==> src/rtl/core_mem_arbiter_pkg.sv <==
// Shared definitions for the imem/dmem memory arbiter: bus widths derived from
// the core memory ranges, owner state encoding and default starvation limit.
package core_mem_arbiter_pkg;

  localparam int unsigned MEM_ADDR_R = 63;
  localparam int unsigned MEM_DATA_R = 63;
  localparam int unsigned MEM_STRB_R = 7;

  localparam int unsigned ADDR_W = MEM_ADDR_R + 1;
  localparam int unsigned DATA_W = MEM_DATA_R + 1;
  localparam int unsigned STRB_W = MEM_STRB_R + 1;

  localparam int unsigned STARVE_LIMIT_DEF = 4;

  // Bus owner: IDLE arbitrates, OWN_x holds the bus until the request completes
  typedef enum logic [1:0] {
    ARB_IDLE  = 2'd0,
    ARB_OWN_I = 2'd1,
    ARB_OWN_D = 2'd2
  } arb_owner_e;

endpackage

==> src/rtl/core_mem_arbiter_if.sv <==
// Bundle of the three req/gnt ports around the arbiter (fetch, LSU, shared bus).
// Modports:
//   slave  - arbiter view: requester requests in, responses out; bus request out, bus response in
//   master - environment view (requesters + memory), the mirror of slave
interface core_mem_arbiter_if import core_mem_arbiter_pkg::*; ();

  // Fetch requester (read-only)
  logic              imem_req;
  logic [ADDR_W-1:0] imem_addr;
  logic              imem_gnt;
  logic              imem_err;
  logic [DATA_W-1:0] imem_rdata;

  // LSU requester
  logic              dmem_req;
  logic [ADDR_W-1:0] dmem_addr;
  logic              dmem_wen;
  logic [STRB_W-1:0] dmem_strb;
  logic [DATA_W-1:0] dmem_wdata;
  logic              dmem_gnt;
  logic              dmem_err;
  logic [DATA_W-1:0] dmem_rdata;

  // Shared memory bus
  logic              mem_req;
  logic [ADDR_W-1:0] mem_addr;
  logic              mem_wen;
  logic [STRB_W-1:0] mem_strb;
  logic [DATA_W-1:0] mem_wdata;
  logic              mem_gnt;
  logic              mem_err;
  logic [DATA_W-1:0] mem_rdata;

  modport slave (
    input  imem_req, imem_addr,
    output imem_gnt, imem_err, imem_rdata,
    input  dmem_req, dmem_addr, dmem_wen, dmem_strb, dmem_wdata,
    output dmem_gnt, dmem_err, dmem_rdata,
    output mem_req, mem_addr, mem_wen, mem_strb, mem_wdata,
    input  mem_gnt, mem_err, mem_rdata
  );

  modport master (
    output imem_req, imem_addr,
    input  imem_gnt, imem_err, imem_rdata,
    output dmem_req, dmem_addr, dmem_wen, dmem_strb, dmem_wdata,
    input  dmem_gnt, dmem_err, dmem_rdata,
    input  mem_req, mem_addr, mem_wen, mem_strb, mem_wdata,
    output mem_gnt, mem_err, mem_rdata
  );

endinterface

==> src/rtl/core_mem_arbiter.sv <==
// Two-to-one arbiter sharing one memory port between fetch (imem) and LSU (dmem).
// dmem wins by default; a saturating starvation counter hands the bus to imem
// after STARVE_LIMIT consecutive waiting cycles. Once a request is on the bus the
// owner is locked until it completes. Bus drive and responses are combinational.
// Ports:
//   g_clk    - clock
//   g_resetn - synchronous active-low reset
//   bus      - core_mem_arbiter_if.slave (imem_*, dmem_*, mem_* handshakes)
module core_mem_arbiter
  import core_mem_arbiter_pkg::*;
#(
  parameter int unsigned STARVE_LIMIT = STARVE_LIMIT_DEF
) (
  input  logic                      g_clk,
  input  logic                      g_resetn,
  core_mem_arbiter_if.slave         bus
);

  localparam int unsigned CNT_W = $clog2(STARVE_LIMIT + 1);

  arb_owner_e       r_owner;
  arb_owner_e       w_owner_nxt;
  logic [CNT_W-1:0] r_starve_cnt;
  logic [CNT_W-1:0] w_starve_nxt;

  logic w_sel_i;
  logic w_sel_d;
  logic w_starved;
  logic w_mem_req;
  logic w_mem_gnt;
  logic w_imem_gnt;

  assign w_starved = (r_starve_cnt == CNT_W'(STARVE_LIMIT));

  // State registers
  always_ff @(posedge g_clk) begin
    if (!g_resetn) begin
      r_owner      <= ARB_IDLE;
      r_starve_cnt <= '0;
    end else begin
      r_owner      <= w_owner_nxt;
      r_starve_cnt <= w_starve_nxt;
    end
  end

  // Selection, bus drive, response routing and next state
  always_comb begin
    w_sel_i      = 1'b0;
    w_sel_d      = 1'b0;
    w_owner_nxt  = r_owner;
    w_starve_nxt = r_starve_cnt;

    unique case (r_owner)
      ARB_OWN_I: w_sel_i = 1'b1;
      ARB_OWN_D: w_sel_d = 1'b1;
      default: begin
        // dmem priority unless imem has waited STARVE_LIMIT cycles
        w_sel_d = bus.dmem_req & ~(bus.imem_req & w_starved);
        w_sel_i = bus.imem_req & ~w_sel_d;
      end
    endcase

    w_mem_req  = g_resetn & ((w_sel_i & bus.imem_req) | (w_sel_d & bus.dmem_req));
    w_mem_gnt  = bus.mem_gnt & w_mem_req;
    w_imem_gnt = w_sel_i & w_mem_gnt;

    bus.mem_req   = w_mem_req;
    bus.mem_addr  = w_sel_d ? bus.dmem_addr : bus.imem_addr;
    bus.mem_wen   = w_sel_d & bus.dmem_wen;
    bus.mem_strb  = w_sel_d ? bus.dmem_strb : '0;
    bus.mem_wdata = w_sel_d ? bus.dmem_wdata : '0;

    bus.imem_gnt   = w_imem_gnt;
    bus.imem_err   = w_sel_i & bus.mem_err;
    bus.imem_rdata = w_sel_i ? bus.mem_rdata : '0;
    bus.dmem_gnt   = w_sel_d & w_mem_gnt;
    bus.dmem_err   = w_sel_d & bus.mem_err;
    bus.dmem_rdata = w_sel_d ? bus.mem_rdata : '0;

    unique case (r_owner)
      ARB_OWN_I, ARB_OWN_D: begin
        // Completion, or the owner abandoned its request
        if (!w_mem_req || bus.mem_gnt) w_owner_nxt = ARB_IDLE;
      end
      default: begin
        // Single-cycle transactions never leave IDLE
        if (w_mem_req && !bus.mem_gnt) w_owner_nxt = w_sel_d ? ARB_OWN_D : ARB_OWN_I;
        else                           w_owner_nxt = ARB_IDLE;
      end
    endcase

    if (!bus.imem_req || w_imem_gnt) w_starve_nxt = '0;
    else if (!w_starved)             w_starve_nxt = r_starve_cnt + CNT_W'(1);
  end

  // Owner must hold its request until granted
  arb_req_dropped: assert property (@(posedge g_clk) disable iff (!g_resetn)
    !(((r_owner == ARB_OWN_I) && !bus.imem_req) ||
      ((r_owner == ARB_OWN_D) && !bus.dmem_req)));

endmodule

==> src/flat_wrapper.sv <==
// flat-port wrapper written by rule: the top's interface ports become plain ports
module core_mem_arbiter_flat import core_mem_arbiter_pkg::*;
#(
  parameter int unsigned STARVE_LIMIT = STARVE_LIMIT_DEF
)
  (g_clk, g_resetn, bus_imem_req, bus_imem_addr, bus_imem_gnt, bus_imem_err, bus_imem_rdata, bus_dmem_req, bus_dmem_addr, bus_dmem_wen, bus_dmem_strb, bus_dmem_wdata, bus_dmem_gnt, bus_dmem_err, bus_dmem_rdata, bus_mem_req, bus_mem_addr, bus_mem_wen, bus_mem_strb, bus_mem_wdata, bus_mem_gnt, bus_mem_err, bus_mem_rdata);
  core_mem_arbiter_if bus_i ();
  input  logic g_clk;
  input  logic g_resetn;
  input wire logic [$bits(bus_i.imem_req)-1:0] bus_imem_req;
  input wire logic [$bits(bus_i.imem_addr)-1:0] bus_imem_addr;
  output wire logic [$bits(bus_i.imem_gnt)-1:0] bus_imem_gnt;
  output wire logic [$bits(bus_i.imem_err)-1:0] bus_imem_err;
  output wire logic [$bits(bus_i.imem_rdata)-1:0] bus_imem_rdata;
  input wire logic [$bits(bus_i.dmem_req)-1:0] bus_dmem_req;
  input wire logic [$bits(bus_i.dmem_addr)-1:0] bus_dmem_addr;
  input wire logic [$bits(bus_i.dmem_wen)-1:0] bus_dmem_wen;
  input wire logic [$bits(bus_i.dmem_strb)-1:0] bus_dmem_strb;
  input wire logic [$bits(bus_i.dmem_wdata)-1:0] bus_dmem_wdata;
  output wire logic [$bits(bus_i.dmem_gnt)-1:0] bus_dmem_gnt;
  output wire logic [$bits(bus_i.dmem_err)-1:0] bus_dmem_err;
  output wire logic [$bits(bus_i.dmem_rdata)-1:0] bus_dmem_rdata;
  output wire logic [$bits(bus_i.mem_req)-1:0] bus_mem_req;
  output wire logic [$bits(bus_i.mem_addr)-1:0] bus_mem_addr;
  output wire logic [$bits(bus_i.mem_wen)-1:0] bus_mem_wen;
  output wire logic [$bits(bus_i.mem_strb)-1:0] bus_mem_strb;
  output wire logic [$bits(bus_i.mem_wdata)-1:0] bus_mem_wdata;
  input wire logic [$bits(bus_i.mem_gnt)-1:0] bus_mem_gnt;
  input wire logic [$bits(bus_i.mem_err)-1:0] bus_mem_err;
  input wire logic [$bits(bus_i.mem_rdata)-1:0] bus_mem_rdata;
  assign bus_i.imem_req = bus_imem_req;
  assign bus_i.imem_addr = bus_imem_addr;
  assign bus_imem_gnt = bus_i.imem_gnt;
  assign bus_imem_err = bus_i.imem_err;
  assign bus_imem_rdata = bus_i.imem_rdata;
  assign bus_i.dmem_req = bus_dmem_req;
  assign bus_i.dmem_addr = bus_dmem_addr;
  assign bus_i.dmem_wen = bus_dmem_wen;
  assign bus_i.dmem_strb = bus_dmem_strb;
  assign bus_i.dmem_wdata = bus_dmem_wdata;
  assign bus_dmem_gnt = bus_i.dmem_gnt;
  assign bus_dmem_err = bus_i.dmem_err;
  assign bus_dmem_rdata = bus_i.dmem_rdata;
  assign bus_mem_req = bus_i.mem_req;
  assign bus_mem_addr = bus_i.mem_addr;
  assign bus_mem_wen = bus_i.mem_wen;
  assign bus_mem_strb = bus_i.mem_strb;
  assign bus_mem_wdata = bus_i.mem_wdata;
  assign bus_i.mem_gnt = bus_mem_gnt;
  assign bus_i.mem_err = bus_mem_err;
  assign bus_i.mem_rdata = bus_mem_rdata;
  core_mem_arbiter #(.STARVE_LIMIT(STARVE_LIMIT)) u_core (.g_clk(g_clk), .g_resetn(g_resetn), .bus(bus_i));
endmodule
==> config.mk <==
export PLATFORM = asap7
export DESIGN_NAME = core_mem_arbiter_flat
export DESIGN_NICKNAME = d
export VERILOG_FILES = /design/src/rtl/core_mem_arbiter_pkg.sv /design/src/rtl/core_mem_arbiter_if.sv /design/src/rtl/core_mem_arbiter.sv /design/src/flat_wrapper.sv
export SDC_FILE = /design/constraint.sdc
export NUM_CORES = 1
export LEC_CHECK = 0
export ABC_AREA = 0
export BUFFER_PORTS_ARGS = -buffer_cell BUFx3_ASAP7_75t_R
export CORE_AREA = 2 2 16.7 16.9
export CORNER = WC
export CTS_CLUSTER_DIAMETER = 40
export CTS_CLUSTER_SIZE = 8
export DETAILED_ROUTE_END_ITERATION = 12
export DIE_AREA = 0 0 18.7 18.9
export PLACE_DENSITY = 0.63
export SETUP_SLACK_MARGIN = 50.0
export SYNTH_ARGS = -nofsm -noshare
export SYNTH_HDL_FRONTEND = slang
export SYNTH_SLANG_ARGS = --single-unit
==> constraint.sdc <==
# times in ps, capacitances in fF
create_clock -name g_clk -period 815 [get_ports g_clk]
set_input_delay 40.75 -clock g_clk [delete_from_list [all_inputs] [get_ports g_clk]]
set_output_delay 40.75 -clock g_clk [all_outputs]
set_load 1 [all_outputs]
==> asap7_excerpts/config.mk <==
# Excerpt of asap7/config.mk
# A value set with ?= is a default, which the design's own settings replace.
export DONT_USE_CELLS          = *x1p*_ASAP7* *xp*_ASAP7*
export DONT_USE_CELLS          += SDF* ICG*
export IO_PLACER_H             ?= M4
export IO_PLACER_V             ?= M5
export MIN_ROUTING_LAYER       ?= M2
export MIN_CLK_ROUTING_LAYER   ?= M4
export MAX_ROUTING_LAYER       ?= M7
==> asap7_excerpts/tech.lef <==
# Excerpt of asap7/lef/asap7_tech_1x_201209.lef
LAYER M2
  TYPE ROUTING ;
  DIRECTION HORIZONTAL ;
  WIDTH 0.018 ;
  PITCH 0.045 0.036 ;
END M2
LAYER M3
  TYPE ROUTING ;
  DIRECTION VERTICAL ;
  PITCH 0.036 ;
  WIDTH 0.018 ;
END M3
LAYER M4
  TYPE ROUTING ;
  DIRECTION HORIZONTAL ;
  PITCH 0.048 ;
  WIDTH 0.024 ;
END M4
LAYER M5
  TYPE ROUTING ;
  DIRECTION VERTICAL ;
  PITCH 0.048 ;
  WIDTH 0.024 ;
END M5
LAYER M6
  TYPE ROUTING ;
  DIRECTION HORIZONTAL ;
  PITCH 0.064 ;
  WIDTH 0.032 ;
END M6
LAYER M7
  TYPE ROUTING ;
  DIRECTION VERTICAL ;
  PITCH 0.064 ;
  WIDTH 0.032 ;
  TYPE ROUTING ;
  DIRECTION VERTICAL ;
END M7
# Excerpt of asap7/lef/asap7sc7p5t_28_R_1x_220121a.lef
SITE asap7sc7p5t
  CLASS CORE ;
  SIZE 0.054 BY 0.270 ;
END asap7sc7p5t
==> asap7_excerpts/setRC.tcl <==
# Excerpt of asap7/setRC.tcl
# kohm/um and fF/um, for estimates until the routed wires are extracted.
set_layer_rc -layer M2 -resistance 4.62311E-02 -capacitance 1.84542E-01
set_layer_rc -layer M3 -resistance 3.63251E-02 -capacitance 1.53955E-01
set_layer_rc -layer M4 -resistance 2.03083E-02 -capacitance 1.89434E-01
set_layer_rc -layer M5 -resistance 1.93005E-02 -capacitance 1.71593E-01
set_layer_rc -layer M6 -resistance 1.18619E-02 -capacitance 1.76146E-01
set_layer_rc -layer M7 -resistance 1.25311E-02 -capacitance 1.47030E-01
set_wire_rc -signal -resistance 3.23151E-02 -capacitance 1.73323E-01
set_wire_rc -clock -resistance 5.13971E-02 -capacitance 1.44549E-01
==> asap7_excerpts/cells.lib <==
/* Excerpt of the cell library that the flow read, with its values unchanged. Cells: for some kinds
   of gate, the type with the most instances after synthesis (run 1). It also covers part of the
   worst setup path after synthesis (run 1). Delay tables are given for some arcs of that path, cut
   to the rows and columns near its slews and loads. Of an arc's conditions, only those that set its
   delay on the path are kept. Further tables are examples, with their first few index points only.
   All files have the units and conditions of the first. Other cells, attributes and tables are
   omitted. */
/* asap7/lib/NLDM/asap7sc7p5t_AO_RVT_SS_nldm_211120.lib.gz */
library (asap7sc7p5t_AO_RVT_SS_nldm_211120) {
  delay_model : table_lookup;
  capacitive_load_unit (1,ff);
  leakage_power_unit : "1pW";
  time_unit : "1ps";
  voltage_unit : "1V";
  input_threshold_pct_fall : 50;
  input_threshold_pct_rise : 50;
  nom_temperature : 100;
  nom_voltage : 0.63;
  output_threshold_pct_fall : 50;
  output_threshold_pct_rise : 50;
  slew_lower_threshold_pct_fall : 10;
  slew_lower_threshold_pct_rise : 10;
  slew_upper_threshold_pct_fall : 90;
  slew_upper_threshold_pct_rise : 90;
  operating_conditions (PVT_0P63V_100C) {
    process : 1;
    temperature : 100;
    voltage : 0.63;
  }
  lu_table_template (delay_template_7x7_x1) {
    variable_1 : input_net_transition;
    variable_2 : total_output_net_capacitance;
  }
  power_lut_template (power_template_7x7_x1) {
    variable_1 : input_transition_time;
    variable_2 : total_output_net_capacitance;
  }
  cell (AO21x1_ASAP7_75t_R) {
    area : 0.08748;
    leakage_power () {
      value : 1595.57;
    }
    pin (Y) {
      direction : output;
      function : "(A1 * A2) + (B)";
      max_capacitance : 46.08;
      internal_power () {
        related_pin : "B";
        when : "(!A1 * !A2)";
        rise_power (power_template_7x7_x1) {
          index_1 ("5, 10, 20");
          index_2 ("0.72, 1.44");
          values ( \
            "0.0825674, 0.085276", \
            "0.0801757, 0.0829891", \
            "0.0757783, 0.0782676" \
          );
        }
      }
    }
    pin (A1) {
      direction : input;
      capacitance : 0.514506;
    }
    pin (A2) {
      direction : input;
      capacitance : 0.528252;
    }
    pin (B) {
      direction : input;
      capacitance : 0.529141;
    }
  }
  cell (AO22x2_ASAP7_75t_R) {
    area : 0.1458;
    pin (Y) {
      direction : output;
      function : "(A1 * A2) + (B1 * B2)";
      max_capacitance : 92.16;
      timing () {
        related_pin : "B1";
        timing_sense : positive_unate;
        timing_type : combinational;
        when : "(!A1 * A2 * B2)";
        cell_fall (delay_template_7x7_x1) {
          index_1 ("40, 80");
          index_2 ("2.88, 5.76");
          values ( \
            "55.1813, 63.9769", \
            "66.6072, 75.5054" \
          );
        }
      }
    }
    pin (A1) {
      direction : input;
      capacitance : 0.470834;
    }
    pin (A2) {
      direction : input;
      capacitance : 0.516788;
    }
    pin (B1) {
      direction : input;
      capacitance : 0.504317;
    }
    pin (B2) {
      direction : input;
      capacitance : 0.543511;
    }
  }
}
/* asap7/lib/NLDM/asap7sc7p5t_INVBUF_RVT_SS_nldm_220122.lib.gz */
library (asap7sc7p5t_INVBUF_RVT_SS_nldm_211120) {
  lu_table_template (delay_template_7x7_x1) {
    variable_1 : input_net_transition;
    variable_2 : total_output_net_capacitance;
  }
  cell (BUFx4f_ASAP7_75t_R) {
    area : 0.11664;
    leakage_power () {
      value : 3771.81;
    }
    pin (Y) {
      direction : output;
      function : "A";
      max_capacitance : 184.32;
    }
    pin (A) {
      direction : input;
      capacitance : 0.948612;
    }
  }
  cell (INVx1_ASAP7_75t_R) {
    area : 0.04374;
    leakage_power () {
      value : 707.158;
    }
    pin (Y) {
      direction : output;
      function : "!A";
      max_capacitance : 46.08;
      timing () {
        related_pin : "A";
        timing_sense : negative_unate;
        timing_type : combinational;
        cell_fall (delay_template_7x7_x1) {
          index_1 ("20, 40, 80");
          index_2 ("0.72, 1.44, 2.88");
          values ( \
            "13.3213, 17.2632, 24.2587", \
            "17.9629, 23.5335, 31.9242", \
            "24.2246, 32.2549, 44.0278" \
          );
        }
      }
    }
    pin (A) {
      direction : input;
      capacitance : 0.578766;
    }
  }
}
/* asap7/lib/NLDM/asap7sc7p5t_SEQ_RVT_SS_nldm_220123.lib */
library (asap7sc7p5t_SEQ_RVT_SS_nldm_220123) {
  cell (DFFHQNx1_ASAP7_75t_R) {
    area : 0.2916;
    leakage_power () {
      value : 3148.24;
    }
    pin (QN) {
      direction : output;
      function : "IQN";
      max_capacitance : 46.08;
    }
    pin (CLK) {
      direction : input;
      capacitance : 0.446638;
    }
    pin (D) {
      direction : input;
      capacitance : 0.524726;
    }
    ff (IQN,IQNN) {
      clocked_on : "CLK";
      next_state : "!D";
    }
  }
}
/* asap7/lib/NLDM/asap7sc7p5t_SIMPLE_RVT_SS_nldm_211120.lib.gz */
library (asap7sc7p5t_SIMPLE_RVT_SS_nldm_211120) {
  lu_table_template (delay_template_7x7_x1) {
    variable_1 : input_net_transition;
    variable_2 : total_output_net_capacitance;
  }
  power_lut_template (power_template_7x7_x1) {
    variable_1 : input_transition_time;
    variable_2 : total_output_net_capacitance;
  }
  cell (AND2x2_ASAP7_75t_R) {
    area : 0.08748;
    leakage_power () {
      value : 2258.46;
    }
    pin (Y) {
      direction : output;
      function : "(A * B)";
      max_capacitance : 92.16;
      timing () {
        related_pin : "B";
        timing_sense : positive_unate;
        timing_type : combinational;
        cell_fall (delay_template_7x7_x1) {
          index_1 ("5, 10, 20");
          index_2 ("1.44, 2.88");
          values ( \
            "28.4799, 33.1928", \
            "30.1334, 34.8366", \
            "33.7086, 38.4094" \
          );
        }
      }
      internal_power () {
        related_pin : "B";
        rise_power (power_template_7x7_x1) {
          index_1 ("5, 10, 20");
          index_2 ("1.44, 2.88");
          values ( \
            "0.138848, 0.144898", \
            "0.13715, 0.142799", \
            "0.133599, 0.138831" \
          );
        }
      }
    }
    pin (A) {
      direction : input;
      capacitance : 0.447496;
    }
    pin (B) {
      direction : input;
      capacitance : 0.490388;
    }
  }
  cell (OR4x1_ASAP7_75t_R) {
    area : 0.10206;
    pin (Y) {
      direction : output;
      function : "(A) + (B) + (C) + (D)";
      max_capacitance : 46.08;
      timing () {
        related_pin : "B";
        timing_sense : positive_unate;
        timing_type : combinational;
        cell_fall (delay_template_7x7_x1) {
          index_1 ("20, 40, 80");
          index_2 ("1.44, 2.88");
          values ( \
            "62.5703, 72.6589", \
            "66.5584, 76.6712", \
            "74.5163, 84.7357" \
          );
        }
      }
    }
    pin (A) {
      direction : input;
      capacitance : 0.553988;
    }
    pin (B) {
      direction : input;
      capacitance : 0.50988;
    }
    pin (C) {
      direction : input;
      capacitance : 0.505853;
    }
    pin (D) {
      direction : input;
      capacitance : 0.524946;
    }
  }
}
## After elaboration in Yosys (flattened, before gate mapping)

Index checks and enable logic that the tools add are counted.

- Latch bits: 0
- Bits of input ports: 271
- RAM bits: 0
- Register bits after elaboration: 5
- Memories kept: 0
- Bits in read-only memories: 0
- Logic and storage cells: 42

- Multiply operators: 0
- Reduce and logical (&&, ||, !) cells: 8
- Magnitude comparators: 0
- Add/sub/neg operators: 1
- Multiplexer cells: 11
- Shift-type cells: 0
- Equal/unequal tests: 4
- Divide/modulo/power cells: 0
- Bitwise gates (word level): 16

Operator list:

| cell | number |
|---|---|
| 64-bit two-way mux | 4 |
| 1-bit bitwise AND | 12 |
| 2-bit two-way mux | 4 |
| 8-bit two-way mux | 1 |
| 1-bit case mux with 2 select lines | 2 |
| 2-bit OR reduction | 2 |
| 3-bit by 1-bit adder with 3-bit output, second input constant | 1 |
| 3-bit equality test, second input constant | 1 |
| 1-bit logical NOT | 3 |
| 1-bit NOT | 3 |
| 2-bit by 1-bit equality test with 1-bit output, second input constant | 1 |
| 2-bit equality test, second input constant | 1 |
| 1-bit logical OR | 2 |
| 2-bit by 1-bit != test with 1-bit output, second input constant | 1 |
| 1-bit logical AND | 1 |
| 1-bit bitwise OR | 1 |

## Logic depth before layout (Yosys ltp)

Gate-level depths: netlist (run 1).

- Depth in word-level cells: 14
- Gate-level depth with buffers: 7
- Mapped depth without buffers: 5

## Worst setup path before layout (run 1)

OpenSTA, ideal clock, no wires.

- Kind: register to output
- Start: reg u_core.r_starve_cnt[0]
- End: out bus_mem_strb[0]
- Data arrival time: 352.8 ps
- Cell stages (with the launch flop): 7
- Slack: 421.4 ps
- Buffers on the path: 2
- Cells stage by stage: DFFHQNx1 > INVx1 > OR4x1 > AO22x2 > BUFx4f > BUFx4f > AND2x2

- Cells in the longest elaborated chain, start to end: 6

RTL lines:

| what | RTL line | RTL |
|---|---|---|
| start, declared | core_mem_arbiter.sv:23 | `logic [CNT_W-1:0] r_starve_cnt;` |
| start signal, assigned | core_mem_arbiter.sv:42 | `r_starve_cnt <= w_starve_nxt;` |
| 3-bit equality test | core_mem_arbiter.sv:33 | `assign w_starved = (r_starve_cnt == CNT_W'(STARVE_LIMIT));` |
| 1-bit bitwise AND | core_mem_arbiter.sv:58 | `w_sel_d = bus.dmem_req & ~(bus.imem_req & w_starved);` |
| 1-bit NOT | core_mem_arbiter.sv:58 |  |
| 1-bit bitwise AND | core_mem_arbiter.sv:58 |  |
| 1-bit case mux with 2 select lines | core_mem_arbiter.sv:53 | `unique case (r_owner)` |
| 8-bit two-way mux | core_mem_arbiter.sv:70 | `bus.mem_strb = w_sel_d ? bus.dmem_strb : '0;` |
| end, declared | flat_wrapper.sv:26 | `output wire logic [$bits(bus_i.mem_strb)-1:0] bus_mem_strb;` |

No other way between the ends.

## Worst setup path in the final report (run 1)

- Start: reg u_core.r_starve_cnt[0]
- End: out bus_imem_rdata[53]

- Cells in the longest elaborated chain, start to end: 8

RTL lines:

| what | RTL line | RTL |
|---|---|---|
| 3-bit equality test | core_mem_arbiter.sv:33 |  |
| 1-bit bitwise AND | core_mem_arbiter.sv:58 |  |
| 1-bit NOT | core_mem_arbiter.sv:58 |  |
| 1-bit bitwise AND | core_mem_arbiter.sv:58 |  |
| 1-bit NOT | core_mem_arbiter.sv:59 | `w_sel_i = bus.imem_req & ~w_sel_d;` |
| 1-bit bitwise AND | core_mem_arbiter.sv:59 |  |
| 1-bit case mux with 2 select lines | core_mem_arbiter.sv:53 |  |
| 64-bit two-way mux | core_mem_arbiter.sv:75 | `bus.imem_rdata = w_sel_i ? bus.mem_rdata : '0;` |
| end, declared | flat_wrapper.sv:14 | `output wire logic [$bits(bus_i.imem_rdata)-1:0] bus_imem_rdata;` |

No other way between the ends.

## The excerpt's cells in the synthesized netlist (run 1)

Instances and area:

| cell | number | area of all instances (um^2) |
|---|---|---|
| AND2x2 | 268 | 23.445 |
| AO21x1 | 51 | 4.461 |
| BUFx4f | 14 | 1.633 |
| DFFHQNx1 | 5 | 1.458 |
| INVx1 | 5 | 0.219 |
| AO22x2 | 1 | 0.146 |
| OR4x1 | 1 | 0.102 |
| types not in the excerpt (18) | 61 | 6.167 |
| all cells | 406 | 37.631 |

## Worst setup path after synthesis (run 1), arc by arc

OpenSTA, ideal clock, no wires.

- Kind: register to output
- Clock arrival at the launching flip-flop: 0.0 ps

Arcs:

| cell | timing arc | edge in and out | slew at the input (ps) | output load (fF) | arc delay (ps) |
|---|---|---|---|---|---|
| DFFHQNx1 | CLK -> QN | rise -> rise | 0.0 | 2.83 | 86.8 |
| INVx1 | A -> Y | rise -> fall | 58.2 | 1.02 | 23.6 |
| OR4x1 | B -> Y | fall -> fall | 24.5 | 2.56 | 71.4 |
| AO22x2 | B1 -> Y | fall -> fall | 41.2 | 4.09 | 59.2 |
| BUFx4f | A -> Y | fall -> fall | 31.5 | 7.75 | 42.7 |
| BUFx4f | A -> Y | fall -> fall | 26.6 | 4.90 | 37.0 |
| AND2x2 | B -> Y | fall -> fall | 19.7 | 1.00 | 32.2 |

- Data arrival time: 352.8 ps
- Required time: 774.2 ps
- Slack: 421.4 ps

==> impl_summary.txt, run 1 <==
----------------------------------------------------
[Detailed routing]
  Count of vias placed by the detailed router ... 5,642
  Routed Antenna Nets ... 0
  First DRT Iteration DRCs ... 52
  Total wire length ... 2770 um
  Vias/cell ... 5.51
  Drt wl/cell ... 2.71 um
  Number of remaining DRC errors ... 0
  Detailed Routing Iterations Pass 1 ... 4

[Floorplanning]
  Die Footprint ... 353 um^2
  I/O pin count ... 541
  Rows ... 54
  Floorplan Core Area ... 213 um^2
  Die Ht ... 18.9 um
  Die boundary width ... 18.7 um
  Starting Density ... 17.6%

[Critical path]
  CP arrival ... 605 ps
  Critical-path maximum fanout ... 48
  Category of the worst setup path launch point ... flip-flop
  Critical Path End Type ... output port
  Required time worst endpoint ... 774 ps
  Critical path class ... flip-flop to output port

[GRT]
  Maximum number of pins on one net before global-route repair ... 75
  Overall Global Routing Usage ... 8.80%
  First-pass GRT wire length ... 3770 um
  Sum of overflow across all layers after global routing ... 0
  Number of global-route vias before repair ... 5,610

[Synth]
  Count of yosys warnings during synthesis ... 1
  Netlist area before placement ... 37.6 um^2
  Fraction of post-synthesis cell area in the top cell type by area ... 62.3%
  Top post-synthesis cells by count ... AND2x2_ASAP7_75t_R, AO21x1_ASAP7_75t_R, BUFx4f_ASAP7_75t_R
  Number of register bits inferred by synthesis ... 5
  Count of distinct cell types in the synthesized netlist ... 25
  Number of nets in the synthesized netlist ... 677
  Cell with the most instances after synthesis ... AND2x2_ASAP7_75t_R
  Mean Syn Cell Area ... 0.0927 um^2
  Dominant synthesized flop cell ... DFFHQNx1_ASAP7_75t_R
  Number of standard cells after synthesis ... 406
  Cells taking the most area after synthesis ... AND2x2_ASAP7_75t_R, AO21x1_ASAP7_75t_R, BUFx4f_ASAP7_75t_R
  Synth area leader ... AND2x2_ASAP7_75t_R
  Sequential element share of the synthesized area ... 3.87%
  Async set or reset register ratio after synthesis ... 0%

[Placed design]
  Quantity of I/O buffers inserted on ports ... 540
  GP Congestion ... 0.590
  Minimum setup slack after placement ... 242 ps
  Dpl hpwl ... 2570 um
  Number of placed instances, taps included ... 1,020

[Job]
  MaxCap Viol Count ... 0

[CTS]
  Buffers inserted during post-CTS setup optimization ... 0
  CTS sink count ... 5
  Root Buffer ... BUFx4_ASAP7_75t_R
  Deepest clock path buffer count ... 2
  Number of buffers inserted for hold repair after clock tree synthesis ... 0
  Latest clock arrival within the worst-skew pair ... 64 ps
  Post-cts resize count ... 0
  Post-CTS clock slew at the launch and capture registers of the worst setup and hold paths ... 16 ps
  TritonCTS clock tree ... done
  Inserted Clock Buffers ... 3
  CTS H-tree lvls ... 1

[Final layout]
  Fraction of final layout cells with drive strength greater than 1 ... 91.8%
  Nets@finish ... 1,188
  Total area of multi-input combinational cells ... 32.0 um^2
  Number of antenna cells inserted ... 0
  Final-layout fill cell count ... 1,089
  Area growth, synth to finish ... 126%
  Total area of sequential cells ... 1.46 um^2
  Fin cells ... 1,024

[Power]
  Worst voltage drop across the vdd grid ... 342 uV
  P per Cell Area ... 1450 nW/um^2
  Leakage power ... 1450 nW

[Timing]
  Worst rel slew slack ... 20.3%
  Final number of setup-violating endpoints ... 0
  Final Max Tran Viols ... 0
  Final clock period utilization by the worst path ... 79.2%
  Total negative slack ... 0 ps
  Clock tree skew after final layout ... 1.55 ps
  Minimum setup slack in the final design ... 169 ps
  Period minus WS final ... 646 ps
  Worst-Margin Slew ... 255 ps
  Final count of hold timing violations ... 0
  Peak clock frequency supported by timing ... 1550 MHz
  RSZ-0062 raised after global routing ... no

[Min path]
  Worst hold path class ... input port to flip-flop

[Run status]
  Result of the run ... finished clean

----------------------------------------------------
==> flip-flops by register name, indices dropped and copies added (netlist names) <==
register             cells
u_core.r_starve_cnt      3
u_core.r_owner           2
==> cell families after synthesis <==
kind of cell | synth area share [%]
DFF | 3.87
xor gates and xnor gates | 0.852
AOI/OAI and AO/OA | 18.9
buffers and inverters | 11.2
and+or+nand+nor | 65.1
==> where the power goes <==
part / switching (mW) / internal [mW] / total [mW]
clock: 0.00219 / 0.00605 / 0.00824
combinational: 0.0364 / 0.0709 / 0.109
sequential: 0.000274 / 0.00604 / 0.00632
==> metal layers <==
metal  wire [um]  GRT usage, %  up-vias  share of wire, %
M7             0             0        -                 0
M6             0             0        0                 0
M5           346          6.46        2                12
M4           784          12.1      250                28
M3           925          13.5      668                33
M2           717          12.8     2438                26
M1             -             -     2284                 -
==> critical path, stage by stage, from the launching register on <==
cell                  delay [ps]
DFFHQNx1_ASAP7_75t_R          94
INVx1_ASAP7_75t_R             27
OR4x1_ASAP7_75t_R             75
OAI21x1_ASAP7_75t_R           24
AO22x2_ASAP7_75t_R           129
BUFx2_ASAP7_75t_R            101
AND2x2_ASAP7_75t_R            47
BUFx3_ASAP7_75t_R             26
==> placed cells by master (no fill, tap or decap) <==
master / Yosys / final
OR4x1_ASAP7_75t_R: 1 / 1
OA21x2_ASAP7_75t_R: 3 / 3
OAI21x1_ASAP7_75t_R: 1 / 1
AND3x1_ASAP7_75t_R: 3 / 3
NOR2x1_ASAP7_75t_R: 2 / 2
AO22x2_ASAP7_75t_R: 1 / 2
BUFx3_ASAP7_75t_R: 13 / 542
BUFx4_ASAP7_75t_R: 0 / 3
NAND3x1_ASAP7_75t_R: 1 / 1
AND4x1_ASAP7_75t_R: 1 / 1
OA211x2_ASAP7_75t_R: 3 / 3
AND2x2_ASAP7_75t_R: 268 / 268
AOI22x1_ASAP7_75t_R: 2 / 2
INVx2_ASAP7_75t_R: 1 / 1
DFFHQNx1_ASAP7_75t_R: 5 / 5
OR3x1_ASAP7_75t_R: 2 / 2
BUFx6f_ASAP7_75t_R: 4 / 2
BUFx2_ASAP7_75t_R: 8 / 2
XNOR2x2_ASAP7_75t_R: 1 / 1
AO21x2_ASAP7_75t_R: 13 / 13
AO21x1_ASAP7_75t_R: 51 / 51
NAND2x1_ASAP7_75t_R: 1 / 1
INVx1_ASAP7_75t_R: 5 / 5
XOR2x2_ASAP7_75t_R: 1 / 1
==> per-stage QoR <==
stage | power [mW] | utilization [%] | hold slack (ps) | cell area (um^2)
6_report | 0.123 | 39.8 | 13.2 | 85.0
3_5_place_dp | 0.117 | 39.7 | 82.4 | 84.6
4_1_cts | 0.125 | 39.8 | 13.0 | 85.0
2_1_floorplan | 0.0550 | - | 52.5 | 37.6
5_1_grt | 0.129 | 39.8 | 13.9 | 85.0
3_3_place_gp | 0.117 | 39.7 | 81.2 | 84.6
==> layout make-up <==
type,instances,area share (%)
clock buffer,4,0.446
tap,108,3.70
sequential,5,1.71
timing repair buffer,545,56.2
multi-input combinational,356,37.6
inverter,6,0.326
==> path summary, 6_finish.rpt <==
kind	end	cells after the start	slack [ps]	from
worst max-delay path	bus_imem_rdata[53]	7	169	u_core.r_starve_cnt[0]
worst min register to register	u_core.r_starve_cnt[0]	2	126	u_core.r_starve_cnt[0]
worst max register to register	u_core.r_owner[1]	5	342	u_core.r_owner[1]
worst min-delay path	u_core.r_owner[0]	3	13	bus_mem_gnt
(Power assumes the default switching activity.)
==> run 2: changes to the inputs <==
--- a/config.mk
+++ b/config.mk
@@ -13,7 +13,7 @@
 export CTS_CLUSTER_SIZE = 8
 export DETAILED_ROUTE_END_ITERATION = 12
 export DIE_AREA = 0 0 18.7 18.9
-export PLACE_DENSITY = 0.63
+export PLACE_DENSITY = 0.65
 export SETUP_SLACK_MARGIN = 50.0
 export SYNTH_ARGS = -nofsm -noshare
 export SYNTH_HDL_FRONTEND = slang
==> constraint.sdc (replaced) <==
# times in ps, capacitances in fF
create_clock -name g_clk -period 540 [get_ports g_clk]
set_input_delay 27 -clock g_clk [delete_from_list [all_inputs] [get_ports g_clk]]
set_output_delay 27 -clock g_clk [all_outputs]
set_load 1 [all_outputs]
==> run 2 against run 1 <==
  * Flip-flop and latch count unchanged
  * Clock skew down 0.24 ps
  * First-iteration DRC count up 65%
  * Non-clock buffer count up 26
  * Worst hold slack better by 3.3 ps
  * Critical path type unchanged
  * Largest power group unchanged
==> impl_summary.txt, run 2 (synthesis results as in run 1) <==
----------------------------------------------------
[Run status]
  Result of the run ... finished clean (unchanged)

[Final layout]
  Final-layout fill cell count ... 1,122 (was 1,089)
  Most frequent standard cell in the layout excluding fill and tap cells ... BUFx3_ASAP7_75t_R (unchanged)
  Area growth, synth to finish ... 135% (was 126%)
  Nets@finish ... 1,214 (was 1,188)
  Largest registers ... u_core.r_starve_cnt x3, u_core.r_owner x2 (unchanged)
  Top library cells by usage in the layout, fill and taps aside ... BUFx3_ASAP7_75t_R, AND2x2_ASAP7_75t_R, AO21x1_ASAP7_75t_R, AO21x2_ASAP7_75t_R, BUFx2_ASAP7_75t_R (was BUFx3_ASAP7_75t_R, AND2x2_ASAP7_75t_R, AO21x1_ASAP7_75t_R, AO21x2_ASAP7_75t_R)
  Fraction of final layout cells with drive strength greater than 1 ... 92.0% (was 91.8%)
  Fin cells ... 1,050 (was 1,024)
  Max FFs per register ... 3 (unchanged)
  Number of antenna cells inserted ... 0 (unchanged)
  Reg with most FFs ... u_core.r_starve_cnt (unchanged)
  Final design instance area without fill ... 88.6 um^2 (was 85.0 um^2)
  Final Util ... 41.5% (was 39.8%)

[Critical path]
  R2r setup slk ... 182 ps (was 342 ps)
  Critical-path maximum fanout ... 40 (was 48)
  Origin of the critical flop-to-flop path ... u_core.r_starve_cnt[1] (was u_core.r_owner[1])
  Critical path's most frequent cell ... BUFx12f_ASAP7_75t_R
  Max stage delay cell, worst path ... DFFHQNx1_ASAP7_75t_R (was AO22x2_ASAP7_75t_R)
  Family with the most delay on the worst path ... buffers and inverters (unchanged)
  Crit path cell chain ... INVx1 > OR4x1 > AO22x2 > BUFx12f > BUFx12f > AO21x2 > BUFx3 (was INVx1 > OR4x1 > OAI21x1 > AO22x2 > BUFx2 > AND2x2 > BUFx3)
  Buffers and inverters on the worst path ... 4 (was 3)
  Category of the worst setup path launch point ... flip-flop (unchanged)
  Stage delay of the slowest cell on the critical path ... 80 ps (was 129 ps)
  Required time worst endpoint ... 513 ps (was 774 ps)
  Endpoint of the worst register-to-register path ... u_core.r_owner[0] (was u_core.r_owner[1])
  R2R cell count ... 6 (was 5)
  Critical Path End Type ... output port (unchanged)
  CP arrival ... 467 ps (was 605 ps)
  Critical path class ... flip-flop to output port (unchanged)

[Floorplanning]
  Floorplan Core Area ... 213 um^2 (unchanged)
  Die boundary width ... 18.7 um (unchanged)
  Rows ... 54 (unchanged)
  Die Footprint ... 353 um^2 (unchanged)
  Die Ht ... 18.9 um (unchanged)
  Starting Density ... 17.6% (unchanged)
  I/O pin count ... 541 (unchanged)

[Detailed routing]
  First DRT Iteration DRCs ... 86 (was 52)
  Vias/cell ... 5.73 (was 5.51)
  Routed Antenna Nets ... 0 (unchanged)
  Drt wl/cell ... 2.76 um (was 2.71 um)
  Number of remaining DRC errors ... 0 (unchanged)
  Total wire length ... 2900 um (was 2770 um)
  Count of vias placed by the detailed router ... 6,019 (was 5,642)
  Detailed Routing Iterations Pass 1 ... 3 (was 4)

[CTS]
  Deepest clock path buffer count ... 2 (unchanged)
  Latest clock arrival within the worst-skew pair ... 64 ps (about the same)
  TritonCTS clock tree ... done (unchanged)
  Post-CTS clock slew at the launch and capture registers of the worst setup and hold paths ... 17 ps (was 16 ps)
  Root Buffer ... BUFx4_ASAP7_75t_R (unchanged)
  CTS H-tree lvls ... 1 (unchanged)
  Inserted Clock Buffers ... 3 (unchanged)
  CTS sink count ... 5 (unchanged)

[GRT]
  Number of global-route vias before repair ... 5,734 (was 5,610)
  Overall Global Routing Usage ... 8.90% (was 8.80%)
  Maximum number of pins on one net before global-route repair ... 59 (was 75)
  Sum of overflow across all layers after global routing ... 0 (unchanged)
  First-pass GRT wire length ... 3830 um (was 3770 um)

[Timing]
  Worst-Margin Slew ... 69.8 ps (was 255 ps)
  Final number of setup-violating endpoints ... 0 (unchanged)
  Final count of hold timing violations ... 0 (unchanged)
  Period minus WS final ... 494 ps
  Worst rel slew slack ... 78.2% (was 20.3%)
  RSZ-0062 raised after global routing ... yes (was no)
  Final Max Tran Viols ... 0 (unchanged)
  Peak clock frequency supported by timing ... 2020 MHz
  Total negative slack ... 0 ps (unchanged)
  Clock tree skew after final layout ... 1.31 ps (was 1.55 ps)
  Final clock period utilization by the worst path ... 91.5%

[Min path]
  Endpoint with the worst hold slack ... u_core.r_starve_cnt[0] (was u_core.r_owner[0])
  Worst hold start ... g_resetn (was bus_mem_gnt)
  WHS Path Cells ... 3 (unchanged)
  Worst hold path class ... input port to flip-flop (unchanged)

[Placed design]
  Post-place instance area ... 85.5 um^2 (was 84.6 um^2)
  Quantity of I/O buffers inserted on ports ... 540 (unchanged)
  Dpl hpwl ... 2620 um (was 2570 um)
  GP Congestion ... 0.655 (was 0.590)
  Number of placed instances, taps included ... 1,028 (was 1,020)

[Power]
  PnR Total Power ... 0.195 mW (was 0.123 mW)
  P per Cell Area ... 2200 nW/um^2 (was 1450 nW/um^2)
  Leakage power ... 1520 nW (was 1450 nW)
  Worst voltage drop across the vdd grid ... 658 uV (was 342 uV)

[Job]
  MaxCap Viol Count ... 0 (unchanged)

----------------------------------------------------
==> run 2: cell types whose count changed in the layout (fill, tap and decap cells not counted) <==
cell | previous run | this run
BUFx2_ASAP7_75t_R | 2 | 13
BUFx12f_ASAP7_75t_R | 0 | 4
BUFx6f_ASAP7_75t_R | 2 | 6
AND2x2_ASAP7_75t_R | 268 | 266
AND2x4_ASAP7_75t_R | 0 | 2
BUFx3_ASAP7_75t_R | 542 | 544
BUFx4_ASAP7_75t_R | 3 | 5
BUFx10_ASAP7_75t_R | 0 | 1
BUFx16f_ASAP7_75t_R | 0 | 1
BUFx4f_ASAP7_75t_R | 0 | 1
==> run 2: report_power, final <==
part	leakage (nW)	switching, mW	internal, mW	total (mW)
combinational	1500	0.0584	0.113	0.173
clock	5.89	0.00347	0.00913	0.0126
sequential	13.2	0.000239	0.00911	0.00936
total	1520	0.0621	0.132	0.195
==> run 2: metal layers <==
| layer | GRT usage, % | vias to the layer above | wire, um |
|---|---|---|---|
| M1 | - | 2336 | - |
| M5 | 6.34 | 2 | 356 |
| M6 | 0 | 0 | 0 |
| M7 | 0 | - | 0 |
| M4 | 11.3 | 271 | 723 |
| M3 | 13.7 | 711 | 1020 |
| M2 | 14.0 | 2699 | 804 |
==> run 2: per-stage QoR <==
stage / hold slack (ps) / setup WS [ps]
finish: 16.5 / 45.8
global route: 16.6 / 36.1
CTS: 15.1 / 51.2
detailed placement: 66.9 / 76.2
global placement: 66.5 / 83.2
floorplan: 38.8 / 160
==> run 2: timing repair <==
action / 4_1_cts / 5_1_grt
setup buffers: 3 / 8
hold buffers: 1 / 0
gates cloned: 0 / 6
gates resized for setup: 10 / 18
pin swaps: 1 / 9
endpoints found under the hold margin: 2 / 0
setup endpoints to repair: 239 / 218
==> run 2: layout make-up <==
| type | count | area [um^2] | area share (%) |
|---|---|---|---|
| Sequential cell | 5 | 1.46 | 1.65 |
| Inverter | 6 | 0.277 | 0.313 |
| Tap cell | 108 | 3.15 | 3.55 |
| Timing Repair Buffer | 571 | 51.2 | 57.8 |
| Multi-Input combinational cell | 356 | 32.1 | 36.2 |
| Clock buffer | 4 | 0.379 | 0.428 |
==> run 2: worst max path at each step <==
| stage | startpoint | endpoint | slack (ps) | cells after the start |
|---|---|---|---|---|
| after floorplan | u_core.r_starve_cnt[0] | bus_mem_strb[0] | 160 | 6 |
| after global placement | u_core.r_starve_cnt[0] | bus_dmem_rdata[50] | 83 | 7 |
| after detailed placement | u_core.r_starve_cnt[0] | bus_dmem_rdata[50] | 76 | 7 |
| after CTS | u_core.r_starve_cnt[0] | bus_mem_addr[24] | 51 | 7 |
| after global routing | u_core.r_starve_cnt[1] | bus_mem_addr[44] | 36 | 7 |
| final | u_core.r_starve_cnt[1] | bus_mem_addr[36] | 46 | 7 |
==> run 2: worst min-delay path: stages <==
cell and delay [ps]:
BUFx3_ASAP7_75t_R 24, AND4x1_ASAP7_75t_R 25, OA21x2_ASAP7_75t_R 23
